**src/rtl/ntt_pkg.sv**
```systemverilog
// Shared types for the NTT memory-side control path.
// No logic, so no latency or backpressure of its own.
package ntt_pkg;

    typedef enum logic [1:0] {
        IDLE   = 2'd0,
        PRIME  = 2'd1,
        STREAM = 2'd2,
        DRAIN  = 2'd3
    } state_t;

    function automatic int clog2(input int value);
        int r;
        r = 0;
        while ((1 << r) < value) begin
            r = r + 1;
        end
        return r;
    endfunction

endpackage

```
**src/rtl/ntt_addr_cnt.sv**
```systemverilog
// Base+offset address counter with last/terminal flags; address is combinational.
// No backpressure: advances on every inc, clr wins over inc.
module ntt_addr_cnt #(
    parameter int AW = 12
) (
    input  logic          clk,
    input  logic          rst,
    input  logic          clr,
    input  logic          inc,
    input  logic [AW-1:0] base,
    input  logic [AW:0]   limit,
    output logic [AW:0]   cnt,
    output logic [AW-1:0] addr,
    output logic          last,
    output logic          term
);

    always_ff @(posedge clk) begin
        if (rst || clr) begin
            cnt <= '0;
        end else if (inc) begin
            cnt <= cnt + (AW+1)'(1);
        end
    end

    // Truncation to AW bits makes the address wrap at the top of the memory.
    assign addr = base + cnt[AW-1:0];
    assign last = (cnt == limit - (AW+1)'(1));
    assign term = (cnt == limit);

endmodule

```
**src/rtl/shiftreg.sv**
```systemverilog
// Fixed-depth delay line with synchronous clear; latency DEPTH cycles.
// No backpressure: a new value enters every cycle.
module shiftreg #(
    parameter int WIDTH = 1,
    parameter int DEPTH = 2
) (
    input  logic             clk,
    input  logic             rst,
    input  logic [WIDTH-1:0] din,
    output logic [WIDTH-1:0] dout
);

    logic [WIDTH-1:0] stage [DEPTH];

    always_ff @(posedge clk) begin
        if (rst) begin
            for (int i = 0; i < DEPTH; i++) begin
                stage[i] <= '0;
            end
        end else begin
            stage[0] <= din;
            for (int i = 1; i < DEPTH; i++) begin
                stage[i] <= stage[i-1];
            end
        end
    end

    assign dout = stage[DEPTH-1];

endmodule

```
**src/rtl/ntt_batch_mem_ctrl.sv**
```systemverilog
// Streams a batch of polynomials from read BRAM into the SDF core and its results into write BRAM.
// Core input follows rd_en by RD_LAT cycles; writes follow core_finish with zero added latency; no backpressure.
module ntt_batch_mem_ctrl
    import ntt_pkg::*;
#(
    parameter int  LOGQ     = 64,
    parameter int  LOGN     = 10,
    parameter int  MAX_POLY = 4,
    parameter int  RD_LAT   = 2,
    localparam int PW       = (clog2(MAX_POLY) > 0) ? clog2(MAX_POLY) : 1,
    localparam int AW       = LOGN + clog2(MAX_POLY)
) (
    input  logic            clk,
    input  logic            rst,
    input  logic            start,
    input  logic            abort,
    input  logic            intt,
    input  logic [PW-1:0]   num_poly_m1,
    input  logic [AW-1:0]   rd_base,
    input  logic [AW-1:0]   wr_base,
    input  logic [LOGQ-1:0] q,
    output logic            rd_en,
    output logic [AW-1:0]   rd_addr,
    input  logic [LOGQ-1:0] rd_data,
    output logic            wr_en,
    output logic [AW-1:0]   wr_addr,
    output logic [LOGQ-1:0] wr_data,
    output logic            core_start,
    output logic            core_intt,
    output logic [LOGQ-1:0] core_in,
    input  logic            core_finish,
    input  logic [LOGQ-1:0] core_out,
    output logic            busy,
    output logic            poly_done,
    output logic            done
);

    localparam logic [AW:0] POLY_MASK = (AW+1)'((1 << LOGN) - 1);
    localparam logic [AW:0] PRIME_END = (AW+1)'(RD_LAT - 1);

    state_t          state;
    logic            intt_r;
    logic [PW-1:0]   np_r;
    logic [AW-1:0]   rd_base_r;
    logic [AW-1:0]   wr_base_r;
    logic [AW:0]     total;
    logic            cnt_clr;
    logic [AW:0]     rd_cnt;
    logic [AW-1:0]   rd_addr_nxt;
    logic            rd_last;
    logic            rd_term;
    logic [AW:0]     wr_cnt;
    logic [AW-1:0]   wr_addr_nxt;
    logic            wr_last;
    logic            wr_term;
    logic            rd_vld;
    logic            core_hold;
    logic            poly_end;
    logic            unused_q;

    // The modulus is wired to the core beside this block; nothing here depends on it.
    assign unused_q = ^q;

    assign total    = ((AW+1)'(np_r) + (AW+1)'(1)) << LOGN;
    assign cnt_clr  = abort || (state == IDLE) || (state == DRAIN && wr_term);
    assign poly_end = ((wr_cnt & POLY_MASK) == POLY_MASK);

    ntt_addr_cnt #(.AW(AW)) u_rd_cnt (
        .clk   (clk),
        .rst   (rst),
        .clr   (cnt_clr),
        .inc   (rd_en),
        .base  (rd_base_r),
        .limit (total),
        .cnt   (rd_cnt),
        .addr  (rd_addr_nxt),
        .last  (rd_last),
        .term  (rd_term)
    );

    ntt_addr_cnt #(.AW(AW)) u_wr_cnt (
        .clk   (clk),
        .rst   (rst),
        .clr   (cnt_clr),
        .inc   (wr_en),
        .base  (wr_base_r),
        .limit (total),
        .cnt   (wr_cnt),
        .addr  (wr_addr_nxt),
        .last  (wr_last),
        .term  (wr_term)
    );

    // Marks the cycles in which rd_data carries a requested word.
    shiftreg #(.WIDTH(1), .DEPTH(RD_LAT)) u_vld_sr (
        .clk  (clk),
        .rst  (rst || abort),
        .din  (rd_en),
        .dout (rd_vld)
    );

    assign rd_en      = (state == PRIME || state == STREAM) && !rd_term;
    assign rd_addr    = rd_en ? rd_addr_nxt : '0;
    assign wr_en      = (state == STREAM || state == DRAIN) && core_finish && !wr_term;
    assign wr_addr    = wr_en ? wr_addr_nxt : '0;
    assign wr_data    = wr_en ? core_out : '0;
    assign core_in    = rd_data;
    assign core_start = (state != IDLE) && (rd_vld || core_hold);
    assign core_intt  = intt_r;
    assign busy       = (state != IDLE);

    always_ff @(posedge clk) begin
        if (rst) begin
            state     <= IDLE;
            intt_r    <= 1'b0;
            np_r      <= '0;
            rd_base_r <= '0;
            wr_base_r <= '0;
            core_hold <= 1'b0;
            poly_done <= 1'b0;
            done      <= 1'b0;
        end else begin
            poly_done <= wr_en && poly_end && !abort;
            done      <= wr_en && wr_last && !abort;

            // Keeps core_start up once the first word arrives, after rd_en has dropped.
            if (abort || state == IDLE) begin
                core_hold <= 1'b0;
            end else if (rd_vld) begin
                core_hold <= 1'b1;
            end

            if (abort) begin
                state <= IDLE;
            end else begin
                case (state)
                    IDLE: begin
                        if (start) begin
                            intt_r    <= intt;
                            np_r      <= num_poly_m1;
                            rd_base_r <= rd_base;
                            wr_base_r <= wr_base;
                            state     <= PRIME;
                        end
                    end
                    PRIME: begin
                        if (rd_cnt == PRIME_END) begin
                            state <= STREAM;
                        end
                    end
                    STREAM: begin
                        if (rd_en && rd_last) begin
                            state <= DRAIN;
                        end
                    end
                    DRAIN: begin
                        if (wr_term) begin
                            state <= IDLE;
                        end
                    end
                    default: state <= IDLE;
                endcase
            end
        end
    end

endmodule
```
**config.mk**
```make
export PLATFORM = ihp-sg13g2
export DESIGN_NAME = ntt_batch_mem_ctrl
export DESIGN_NICKNAME = d
export VERILOG_FILES = /design/src/rtl/ntt_pkg.sv /design/src/rtl/ntt_addr_cnt.sv /design/src/rtl/shiftreg.sv /design/src/rtl/ntt_batch_mem_ctrl.sv
export SDC_FILE = /design/constraint.sdc
export NUM_CORES = 1
export LEC_CHECK = 0
export BUFFER_PORTS_ARGS = -buffer_cell sg13g2_buf_2
export CORE_UTILIZATION = 45
export CTS_BUF_LIST = sg13g2_buf_8
export DETAILED_ROUTE_END_ITERATION = 8
export PLACE_DENSITY = 0.84
export SYNTH_ARGS = -nofsm -noshare
export SYNTH_HDL_FRONTEND = slang
export SYNTH_SLANG_ARGS = --single-unit
```
**constraint.sdc**
```tcl
create_clock -name clk -period 2 [get_ports clk]
set_input_delay 0.4 -clock clk [delete_from_list [all_inputs] [get_ports clk]]
set_output_delay 0.4 -clock clk [all_outputs]
set_load 0.03 [all_outputs]
```
=== After elaboration in Yosys (flattened, before gate mapping) ===
Memory sizes are Yosys's and may differ from the RTL's.
Index checks and enable logic that the tools add are counted.

* Memory bits (writable): 2
* Flip-flop bits (word level): 58
* Memories kept: 1
* Output and inout port bits: 159
* Input bits: 224
* Logic and storage cells: 72

{| class="wikitable"
|+ Memory list
! memory !! depth !! bits a word !! read ports !! clocked after Yosys merged registers in !! wr ports !! line !! source
|-
| u_vld_sr.stage || 2 || 1 || 2 || 0 || 2 || shiftreg.sv:13 || <nowiki>logic [WIDTH-1:0] stage [DEPTH];</nowiki>
|}

* Bitwise logic cells: 3
* Muxes and demuxes: 13
* Equal/unequal tests: 13
* Reduce and logical (&&, ||, !) cells: 26
* Add/subtract/negate cells: 6

{| class="wikitable"
|+ Operators by type and width
! kind !! number
|-
| 2-to-1 mux 64 bit || 1
|-
| equality test 13 bit || 4
|-
| adder 13 x 1 -> 13 bit (second input constant) || 2
|-
| adder 12 bit || 2
|-
| 2-to-1 mux 12 bit || 2
|-
| equality test 13 x 1 -> 1 bit (second input constant) || 1
|-
| subtractor 13 x 1 -> 13 bit (second input constant) || 1
|-
| equality test 10 bit (second input constant) || 1
|-
| logical AND 1 bit || 10
|-
| 2-to-1 mux 2 bit || 4
|-
| one-hot mux 2 bit (4 select lines) || 1
|-
| logical OR 1 bit || 7
|-
| 2-to-1 mux 1 bit || 5
|-
| equality test 2 bit (second input constant) || 2
|-
| inequality test 2 x 1 -> 1 bit (second input constant) || 2
|-
| inequality test 2 bit (second input constant) || 2
|-
| AND reduction 4 bit || 1
|-
| OR reduction 2 bit || 2
|-
| adder 2 x 1 -> 3 bit (second input constant) || 1
|-
| logical NOT 1 bit || 3
|-
| AND reduction 3 bit || 1
|-
| equality test 2 x 1 -> 1 bit (second input constant) || 1
|-
| logical NOT 2 bit || 1
|-
| OR 1 bit || 2
|-
| other kinds (2) || 2
|}

=== Logic depth before layout (Yosys ltp) ===
Gate-level depths: netlist of the first run.

* Depth in word-level cells: 7
* Gate-level depth with buffers: 11
* Mapped depth without buffers: 9

=== Hierarchy ===
Synthesis of the first run repeated with hierarchy kept, for this count alone.

* Cell total of the unflattened synthesis: 806
* Area total of the unflattened synthesis: 10510.4 um2

{| class="wikitable"
|+ By module, submodules not included
! module !! area each (um2) !! seq. area each (um2) !! instances !! cells each
|-
| ntt_addr_cnt || 3071.6 || 636.9 || 2 || 237
|-
| ntt_batch_mem_ctrl || 4243.8 || 1567.6 || 1 || 327
|-
| shiftreg || 123.4 || 98.0 || 1 || 5
|}

=== Least setup slack after synthesis of the first run ===
OpenSTA, ideal clock, no wires.

* Kind: reg-to-output
* Start: reg u_wr_cnt.cnt[0]
* End: out wr_addr[11]
* Setup slack: 151 ps
* Data arrival time: 1449 ps
* Required time: 1600 ps
* Cell stages (with the launch flop): 12
* Buffers on the path: 2
* Path through: dfrbpq_1 buf_16 and2_2 a221oi_1 o21ai_1 a21o_1 buf_4 nand4_1 and4_2 nor4_2 or3_1 a21oi_2

* Cells in the longest elaborated chain, start to end: 4
* Elaborated cells between the ends (all ways): 5
* Those cells by class: add/sub: 1; eq/ne: 1; mux: 1; reduce/logical: 2

{| class="wikitable"
|+ Ends and longest elaborated chain
! element !! line !! source
|-
| start, declared || ntt_addr_cnt.sv:12 || <nowiki>output logic [AW:0] cnt,</nowiki>
|-
| start signal, assigned || ntt_addr_cnt.sv:22 || <nowiki>cnt <= cnt + (AW+1)'(1);</nowiki>
|-
| branches (longest 3 deep; another with adder 12 bit) || n/a ||
|-
| 2-to-1 mux 12 bit (*) || ntt_batch_mem_ctrl.sv:105 || <nowiki>assign wr_addr = wr_en ? wr_addr_nxt : '0;</nowiki>
|-
| end, declared || ntt_batch_mem_ctrl.sv:26 || <nowiki>output logic [AW-1:0] wr_addr,</nowiki>
|}

Mark *: on every way between the ends.

=== Worst setup path in the final report of the first run ===
* Start: reg wr_base_r[1]
* End: out wr_addr[10]

* Cells in the longest elaborated chain, start to end: 2

{| class="wikitable"
|+ Ends and longest elaborated chain
! element !! line !! source
|-
| start, declared || ntt_batch_mem_ctrl.sv:45 || <nowiki>logic [AW-1:0] wr_base_r;</nowiki>
|-
| start signal, assigned || ntt_batch_mem_ctrl.sv:142 || <nowiki>wr_base_r <= wr_base;</nowiki>
|-
| adder 12 bit || ntt_addr_cnt.sv:27 || <nowiki>assign addr = base + cnt[AW-1:0];</nowiki>
|-
| 2-to-1 mux 12 bit || ntt_batch_mem_ctrl.sv:105 ||
|}

No other way between the ends.

==> impl_results.md, run 1 <==
- Slew at the pin closest to its max-slew limit: 479 ps
- Outcome: finished, violations left
- Dpl hpwl: 17500 um
- Post-DRT Antenna Nets: 0
- Number of core rows: 36
- Initial Util: 0.464
- Clock sinks: 60
- Sequential fraction of the synthesis area: 0.334
- Final Wtd Congestion: 0.545
- Final Instance Area: 11100 um^2
- Mean area per synthesized cell: 13.2 um^2
- Crit end category: output pin
- Hold/Removal Path Class: reg2reg
- Vias post-DR: 4842
- Global-route wire length before repair: 32000 um
- Post-synthesis cell type count: 38
- CP max-delay cell: and4_2
- Max IR drop VDD: ~6.2 mV
- Boundary pin count: 383
- Layout Nets: 1117
- Final hold vios: 0
- Critical-path cell list: or2_1, a221oi_1, buf_2, o21ai_1, a21o_1, nand4_1, and4_2, nor3_2, or3_1, a21oi_2, buf_8
- DR WL Metal4: 674 um
- Hold path start: u_vld_sr.stage[0][0]
- Slew Limit Fails: 0
- RSZ-0062 raised after global routing: true
- Final setup viols: 6
- Sum Neg Setup Slack: -492 ps
- Post-Place Cell Area: roughly 10000 um^2
- Pre-Repair DR Iteration Count: 4
- Initial antenna violation count: 0
- Filler Cell Count: approximately 1000
- Vias in the first global route: 4787
- Period utilization: 1.05
- Drt first-iter violations: 302
- Chip height: 175 um
- Crit Path Class: reg2out
- CTS Buf Count: 17
- Clock Tree Buf Depth: 2
- Post-synthesis instance total: 666
- Rel. slew slack: 0.809
- GRT overflow: 0
- #FFs+latches synth: 60
- Total Routed Length: ~22000 um
- Clk_skew: ~4.4 ps
- Static Leak: approximately 560 nW
- Min Tclk post-route: 2110 ps
- Worst hold margin: between 200 and 300 ps
- Crit path from: wr_base_r[1]
- Pins over their fanout limit: 1
- Crit Path Max Fanout: 6
- Final setup margin: -110 ps
- Root Driver: buf_8
- Metal2 Wirelength: 12500 um
- Yosys warning count: 1
- Failing checks: max-fanout violations, negative setup slack
- Depth of the CTS H-tree: 4
- CP peak stage delay: 220 ps
- Die width: 175 um
- Gr usage total: 0.0928
- Largest net degree at the start of global routing: 17
- Buffers on Ports: 190
- Routed wl Metal3: 8970 um
- RR Startpoint: u_wr_cnt.cnt[0]
- Power per Cell Area: between 200 and 300 nW/um^2
- Final core occ: 0.587
- DIE AREA: 30500 um^2
- CP required: 1600 ps
- Clk slew on worst S/H paths: 30 ps
- Core area: 18900 um^2
- F_max: 0.474 GHz
- Setup crit start kind: register
- Vias/cell: 5.41
- Syn-to-layout area delta: 26.5%
- Synth Cell Area: around 8800 um^2
- Max Cap Violations: 0
- N_diodes: 0
- Wire per inst: 24.9 um
- Clock latency on the worst-skew pair: 220 ps
- CTS tree: built
- Power, Total: 2.85 mW
- Reg2Reg Setup Slack: approximately 420 ps
- Share of cells above drive strength 1: 0.313
- Ys flop type: dfrbpq_1
- DRC Markers: 0
- CP arrival: 1710 ps
- N_taps: 0
==> cell usage after synthesis, types with 2 or more instances <==
cell,count,area share
a21oi_1,43,0.044
xnor2_1,48,0.079
a221oi_1,2,0.0033
nor3_2,3,0.0056
nand2_1,83,0.069
nor2b_1,4,0.0041
or3_1,7,0.010
a22oi_1,5,0.0062
nand4_1,10,0.012
buf_8,12,0.032
a21o_1,7,0.010
nor3_1,13,0.013
buf_4,12,0.020
buf_1,92,0.076
nand3_1,13,0.013
nor4_1,7,0.0087
or2_1,8,0.0083
xor2_1,20,0.033
and3_1,4,0.0058
a21oi_2,3,0.0050
dfrbpq_1,60,0.33
o21ai_1,16,0.017
inv_1,15,0.0093
and4_1,2,0.0033
mux2_1,2,0.0041
buf_2,4,0.0041
nand2b_1,4,0.0041
or2_2,5,0.0062
nor2_1,79,0.065
and2_1,75,0.077
==> worst max-delay path: cells and delay by family (launching register included) <==
| kind | cells | cell delay, ps |
|---|---|---|
| simple gates | 5 | 610 |
| compound gates | 4 | 450 |
| buf+inv | 2 | 210 |
| flops | 1 | 200 |
==> repair_timing <==
item                       4_1_cts  5_1_grt
setup buffers                   14       20
setup endpoints to repair       78       64
gates resized for setup         31       57
hold endpoints to repair         0        0
hold buffers                     0        0
pin swaps                       24       27
==> layout make-up <==
type                    instances  area, um^2  area share
flip-flops and latches         60        2960       0.267
multi-input cells             469        4660       0.419
clock buffers                  17         401      0.0361
repair buffers                270        2550       0.229
clock inverters                 4        21.8     0.00196
tie cells                      60         435      0.0392
inverters                      15        92.5     0.00832
==> through the flow <==
| step | instances | worst slack, ps |
|---|---|---|
| after floorplan | 725 | 151 |
| final | 895 | -110 |
| after global placement | 843 | 51.0 |
| after global routing | 895 | -208 |
| after CTS | 878 | -85.3 |
| after detailed placement | 843 | 26.7 |
==> registers in the layout, summed over array words and instances (netlist names) <==
name            cells
done                1
rd_base_r          12
u_vld_sr.stage      2
u_wr_cnt.cnt       13
core_intt           1
state               2
core_hold           1
poly_done           1
wr_base_r          12
np_r                2
u_rd_cnt.cnt       13
==> cells by family (layout without fill, tap and decap cells) <==
| kind of cell | Yosys count | count (layout) | share of synthesized area |
|---|---|---|---|
| xor gates and xnor gates | 68 | 68 | 0.112 |
| buffers and inverters | 136 | 306 | 0.147 |
| muxes | 2 | 2 | 0.00413 |
| DFF | 60 | 60 | 0.334 |
| and+or+nand+nor | 323 | 323 | 0.316 |
| other | 1 | 60 | 0.000826 |
| AOI/OAI and AO/OA | 76 | 76 | 0.0854 |
==> power breakdown <==
group | internal (mW) | switching [mW] | total, mW
registers | 1.66 | 0.0188 | 1.68
logic | 0.0897 | 0.0999 | 0.190
clock network | 0.623 | 0.362 | 0.985
total | 2.37 | 0.481 | 2.85
==> cells in the final DEF (no fill, tap or decap), types with 4 or more instances in the layout <==
master	n
xnor2_1	48
buf_1	60
dfrbpq_2	14
or2_1	8
o21ai_1	16
and2_1	73
and3_1	4
buf_2	180
a21o_1	6
buf_8	22
nor2_1	74
nor3_1	12
nand3_1	13
tiehi	60
nor4_2	4
nand4_1	10
buf_4	25
dfrbpq_1	46
nor2_2	6
nor3_2	4
a21oi_1	38
nand2b_1	4
nand2_1	81
xor2_1	20
or2_2	5
nor4_1	4
or3_1	7
inv_1	15
a22oi_1	5
a21oi_2	8
==> routing by layer <==
layer | share of wire | track usage | vias to the layer above
Metal1 | - | - | 2505
Metal2 | 0.56 | 0.234 | 2206
Metal3 | 0.40 | 0.143 | 127
Metal4 | 0.030 | 0.00222 | 4
Metal5 | 0.0071 | 0.00254 | -
==> final timing paths <==
path,endpoint,cells past startpoint
setup / recovery,wr_addr[10],11
hold / removal,u_vld_sr.stage[0][1],1
setup reg to reg,u_wr_cnt.cnt[12],9
hold reg to reg,u_vld_sr.stage[0][1],1
Power figures use the tool's default switching activity.
==> run 2: changes to the inputs <==
--- a/config.mk
+++ b/config.mk
@@ -5,11 +5,12 @@
 export SDC_FILE = /design/constraint.sdc
 export NUM_CORES = 1
 export LEC_CHECK = 0
+export ABC_CLOCK_PERIOD_IN_PS = 2100
 export BUFFER_PORTS_ARGS = -buffer_cell sg13g2_buf_2
 export CORE_UTILIZATION = 45
 export CTS_BUF_LIST = sg13g2_buf_8
 export DETAILED_ROUTE_END_ITERATION = 8
-export PLACE_DENSITY = 0.84
+export PLACE_DENSITY_LB_ADDON = 0.25
 export SYNTH_ARGS = -nofsm -noshare
 export SYNTH_HDL_FRONTEND = slang
 export SYNTH_SLANG_ARGS = --single-unit
==> constraint.sdc (replaced) <==
create_clock -name clk -period 2.1 [get_ports clk]
set_input_delay 0.42 -clock clk [delete_from_list [all_inputs] [get_ports clk]]
set_output_delay 0.42 -clock clk [all_outputs]
set_load 0.03 [all_outputs]
==> impl_results.md, run 2 (synthesis results as in run 1) <==
- Syn-to-layout area delta: 23.4%
- Vias in the first global route: 4688
- Clock sinks: 60
- Commonest non-fill, non-tap cell in the layout: buf_2
- Switching power: around 0.44 mW
- Slew Limit Fails: 0
- Clock latency on the worst-skew pair: 220 ps
- Final Instance Area: 10900 um^2
- CTS tree: built
- Max IR drop VDD: 7.65 mV
- Static Leak: 555 nW
- Final hold vios: 0
- Dpl hpwl: 17200 um
- Outcome: finished, violations left
- Depth of the CTS H-tree: 4
- Dpl ws: 28.4 ps
- GRT overflow: 0
- Sum Neg Setup Slack: -9.23 ps
- Min Tclk post-route: ~2100 ps
- Max Cap Violations: 0
- Share of cells above drive strength 1: 0.305
- Largest net degree at the start of global routing: 17
- Initial Util: 0.464
- Power, Total: 2.70 mW
- Number of core rows: 36
- Crit end category: output pin
- Part of the power in registers: 0.593
- CTS Buf Count: 17
- Final setup viols: 1
- Total Routed Length: 20900 um
- Core area: 18900 um^2
- Vias/cell: ~5.2
- Sw frac: 0.163
- Final Wtd Congestion: 0.587
- Period utilization: 1.00
- Power share of the clock group: 0.342
- N_diodes: 0
- Setup crit start kind: register
- Vias post-DR: around 4600
- Commonest cells after routing, fill and taps aside: 200 x buf_2, 83 x nand2_1, 75 x nor2_1, 75 x and2_1, 60 x tiehi
- Internal Dissipation: 2.26 mW
- Power per Cell Area: 249 nW/um^2
- Crit Path Class: reg2out
- Post-DRT Antenna Nets: 0
- Final setup margin: -9.23 ps
- Clk slew on worst S/H paths: about 30 ps
- Gate power share: 0.065
- Gr usage total: 0.0904
- Global-route wire length before repair: 31700 um
- CP arrival: ~1700 ps
- Post-Place Cell Area: 10100 um^2
- Clock Tree Buf Depth: 2
- Slew at the pin closest to its max-slew limit: 303 ps
- Drt first-iter violations: 223
- Rel. slew slack: 0.879
- DIE AREA: 30500 um^2
- Crit Path Max Fanout: 7
- Pins over their fanout limit: 1
- Layout Nets: roughly 1100
- Wire per inst: ~24 um
- DRC Markers: 0
- Pre-Repair DR Iteration Count: 4
- Failing checks: max-fanout violations, negative setup slack
- RSZ-0062 raised after global routing: true
- Buffers on Ports: 190
- Chip height: 175 um
- Clk_skew: 4.95 ps
- F_max: approximately 0.47 GHz
- Hold/Removal Path Class: reg2reg
- Largest regs: u_rd_cnt.cnt (13), u_wr_cnt.cnt (13)
- Initial antenna violation count: 0
- Die width: 175 um
- Root Driver: buf_8
- Boundary pin count: 383
- N_taps: 0
- CP required: 1680 ps
## run 2: metal layers
metal / share of wire / vias to the layer above / wire length, um / GRT usage
Metal5: 0 / - / 0 / 0
Metal4: 0.031 / 0 / 645 / 0.00653
Metal3: 0.38 / 97 / 7830 / 0.126
Metal2: 0.59 / 1997 / 12400 / 0.244
Metal1: - / 2483 / - / -
## run 2: worst max-delay path, stage by stage, from the launching register on
cell,delay [ps]
dfrbpq_2,210
or2_1,110
a221oi_1,200
o21ai_1,110
a21o_2,180
nand4_1,50
and4_2,210
nor3_2,50
or3_1,170
a21oi_2,100
buf_8,100
## run 2: layout make-up
type / count / area (um^2)
Tie cell: 60 / 435
Multi-Input combinational cell: 469 / 4630
Fill cell: 1123 / 8090
Inverter: 15 / 94.3
Clock buffer: 17 / 401
Sequential cell: 60 / 2960
Timing Repair Buffer: 258 / 2300
Clock inverter: 4 / 21.8
## run 2: power groups by stage
| stage | clock, mW | combinational (mW) | sequential [mW] |
|---|---|---|---|
| 3_3_place_gp | 0 | 0.164 | 1.61 |
| 2_1_floorplan | 0 | 0.179 | 1.60 |
| 3_5_place_dp | 0 | 0.168 | 1.61 |
| 4_1_cts | 0.946 | 0.170 | 1.60 |
| 6_report | 0.923 | 0.175 | 1.60 |
| 5_1_grt | 0.993 | 0.196 | 1.60 |
## run 2: path summary, 6_finish.rpt
kind / slack, ps / end / depth (start not counted) / from
hold / removal: 260 / u_vld_sr.stage[0][1] / 1 / u_vld_sr.stage[0][0]
hold reg to reg: 260 / u_vld_sr.stage[0][1] / 1 / u_vld_sr.stage[0][0]
setup / recovery: -9 / wr_addr[10] / 10 / u_wr_cnt.cnt[1]
setup reg to reg: 480 / u_wr_cnt.cnt[2] / 10 / np_r[0]
## run 2: per-stage QoR
| stage | hold WS [ps] | util | cells |
|---|---|---|---|
| 2_1_floorplan | 244 | - | 725 |
| 3_3_place_gp | 246 | 0.532 | 841 |
| 3_5_place_dp | 254 | 0.532 | 841 |
| 4_1_cts | 266 | 0.562 | 868 |
| 5_1_grt | 274 | 0.573 | 883 |
| 6_report | 262 | 0.573 | 883 |
## run 2: what timing repair did
action                     CTS  global route
gates resized for setup     26            27
setup buffers                6            15
hold buffers                 0             0
pin swaps                   13            14
setup endpoints to repair   71            65
hold endpoints to repair     0             0
cloned                       0             0
==> run 3: changes to the inputs <==
==> constraint.sdc (replaced) <==
create_clock -name clk -period 2.1 [get_ports clk]
set_input_delay 0.21 -clock clk [delete_from_list [all_inputs] [get_ports clk]]
set_output_delay 0.21 -clock clk [all_outputs]
set_load 0.03 [all_outputs]
==> impl_results.md, run 3 (synthesis results as in run 1) <==
- Static Leak: around 570 nW
- Crit end category: output pin
- Share of cells above drive strength 1: 0.286
- Dpl hpwl: 17100 um
- Clock sinks: 60
- Total Routed Length: 20400 um
- R2R depth: 9
- CP required: 1890 ps
- Final hold vios: 0
- Initial antenna violation count: 0
- Pins over their fanout limit: 1
- Chip height: 175 um
- Vias/cell: around 5.4
- Kind of cell adding the most delay to the critical path: simple AND/OR/NAND/NOR gates
- Initial Util: 0.464
- GRT overflow: 0
- Commonest cells after routing, fill and taps aside: 190 x buf_2, 83 x nand2_1, 77 x nor2_1, 75 x and2_1, 60 x tiehi
- DRC Markers: 0
- DR WL Metal4: 599 um
- CP arrival: 1790 ps
- Setup crit start kind: register
- CP Buf/Inv Count: 1
- Multi-input logic area: 4600 um^2
- Syn-to-layout area delta: 20.3%
- Register Area: 2950 um^2
- Max Cap Violations: 0
- Critical-path cell list: or2_1, a221oi_1, o21ai_1, a21o_2, nand4_1, and4_2, nor4_2, or3_1, a21oi_2, buf_2
- Number of core rows: 36
- Boundary pin count: 383
- Depth of the CTS H-tree: 4
- Clk slew on worst S/H paths: about 30 ps
- Slew at the pin closest to its max-slew limit: approximately 360 ps
- Pre-Repair DR Iteration Count: 4
- Global-route wire length before repair: 31300 um
- Drt first-iter violations: 268
- Commonest non-fill, non-tap cell in the layout: buf_2
- Period utilization: 0.950
- Layout Nets: 1080
- Failing checks: max-fanout violations
- F_max: 0.501 GHz
- Wire per inst: roughly 24 um
- Max IR drop VDD: 4.96 mV
- CP max-delay cell: dfrbpq_2
- Routed wl Metal3: slightly below 8000 um
- Die width: 175 um
- N_taps: 0
- RSZ-0062 raised after global routing: true
- Core area: 18900 um^2
- Clock latency on the worst-skew pair: 230 ps
- Reg2Reg Setup Slack: approximately 510 ps
- CTS Buf Count: 17
- Crit Path Class: reg2out
- Crit Path Max Fanout: 8
- Filler Cell Count: 1130
- Outcome: finished, violations left
- DIE AREA: between 30000 and 40000 um^2
- Metal2 Wirelength: 12000 um
- Post-DRT Antenna Nets: 0
- Sum Neg Setup Slack: 0 ps
- Gr usage total: 0.0888
- Rel. slew slack: 0.857
- Min Tclk post-route: between 1500 and 2000 ps
- CTS tree: built
- CP peak stage delay: 230 ps
- Final Wtd Congestion: 0.583
- Hold-fix buffers, CTS: 0
- Largest regs: u_rd_cnt.cnt (13), u_wr_cnt.cnt (13)
- Reg2Reg Capture Point: u_wr_cnt.cnt[12]
- Hold path start: intt
- Clock Tree Buf Depth: 2
- Last element of the critical path: wr_addr[11]
- N_diodes: 0
- Slew Limit Fails: 0
- Crit path from: u_wr_cnt.cnt[1]
- Buffers on Ports: 190
- Largest net degree at the start of global routing: 17
- Cell Count, Final, Fillers Out: 858
- Worst path depth: 10
- RR Startpoint: state[1]
- Vias post-DR: 4625
- Final setup viols: 0
- Hold/Removal Path Class: in2reg
- Vias in the first global route: 4598
- Placed insts: ~840
- Clk_skew: 9.86 ps
- Root Driver: buf_8
- Power per Cell Area: 255 nW/um^2
## run 3: repair_timing
item / CTS / global route
endpoints found under the setup margin: 15 / 27
gates resized for setup: 6 / 19
pin swaps: 1 / 5
setup buffers: 0 / 2
## run 3: stage by stage
step / instance area, um^2 / hold WS [ps] / worst slack (ps) / power (mW) / utilization
floorplan: 9220 / 244 / 441 / 1.78 / -
global placement: 10000 / 248 / 146 / 1.77 / 0.530
detailed placement: 10000 / 255 / 77.7 / 1.78 / 0.530
CTS: 10500 / 142 / 4.06 / 2.71 / 0.554
global route: 10600 / 142 / -21.3 / 2.79 / 0.558
finish: 10600 / 155 / 105 / 2.70 / 0.558
## run 3: tightest hold or removal path, cell delays in order
cell and delay [ps]:
buf_2 60, nand2_1 30, a21oi_1 50
## run 3: layout make-up
cell class	instances	share of cell area
sequential	60	0.279
clock inverter	4	0.00206
clock buffer	17	0.0379
inverter	15	0.00807
multi-input combinational	469	0.435
tie	60	0.0412
timing repair buffer	233	0.197
## run 3: where the power goes
group | switching (mW) | internal [mW] | total (mW)
registers | 0.0174 | 1.58 | 1.60
clock network | 0.336 | 0.593 | 0.930
logic | 0.0884 | 0.0818 | 0.170
## run 3: worst min-delay path by stage
stage,endpoint,slack (ps),cells past startpoint
after CTS,core_intt,140,3
after detailed placement,u_vld_sr.stage[0][1],250,1
after floorplan,u_vld_sr.stage[0][1],240,1
after global placement,u_vld_sr.stage[0][1],250,1
final,core_intt,150,3
after global routing,rd_base_r[3],140,3
## run 3: metal layers
metal | part of all wire | vias up | track usage
Metal3 | 0.38 | 120 | 0.122
Metal5 | 0.00074 | - | 0
Metal1 | - | 2435 | -
Metal2 | 0.59 | 2064 | 0.243
Metal4 | 0.029 | 6 | 0.00549
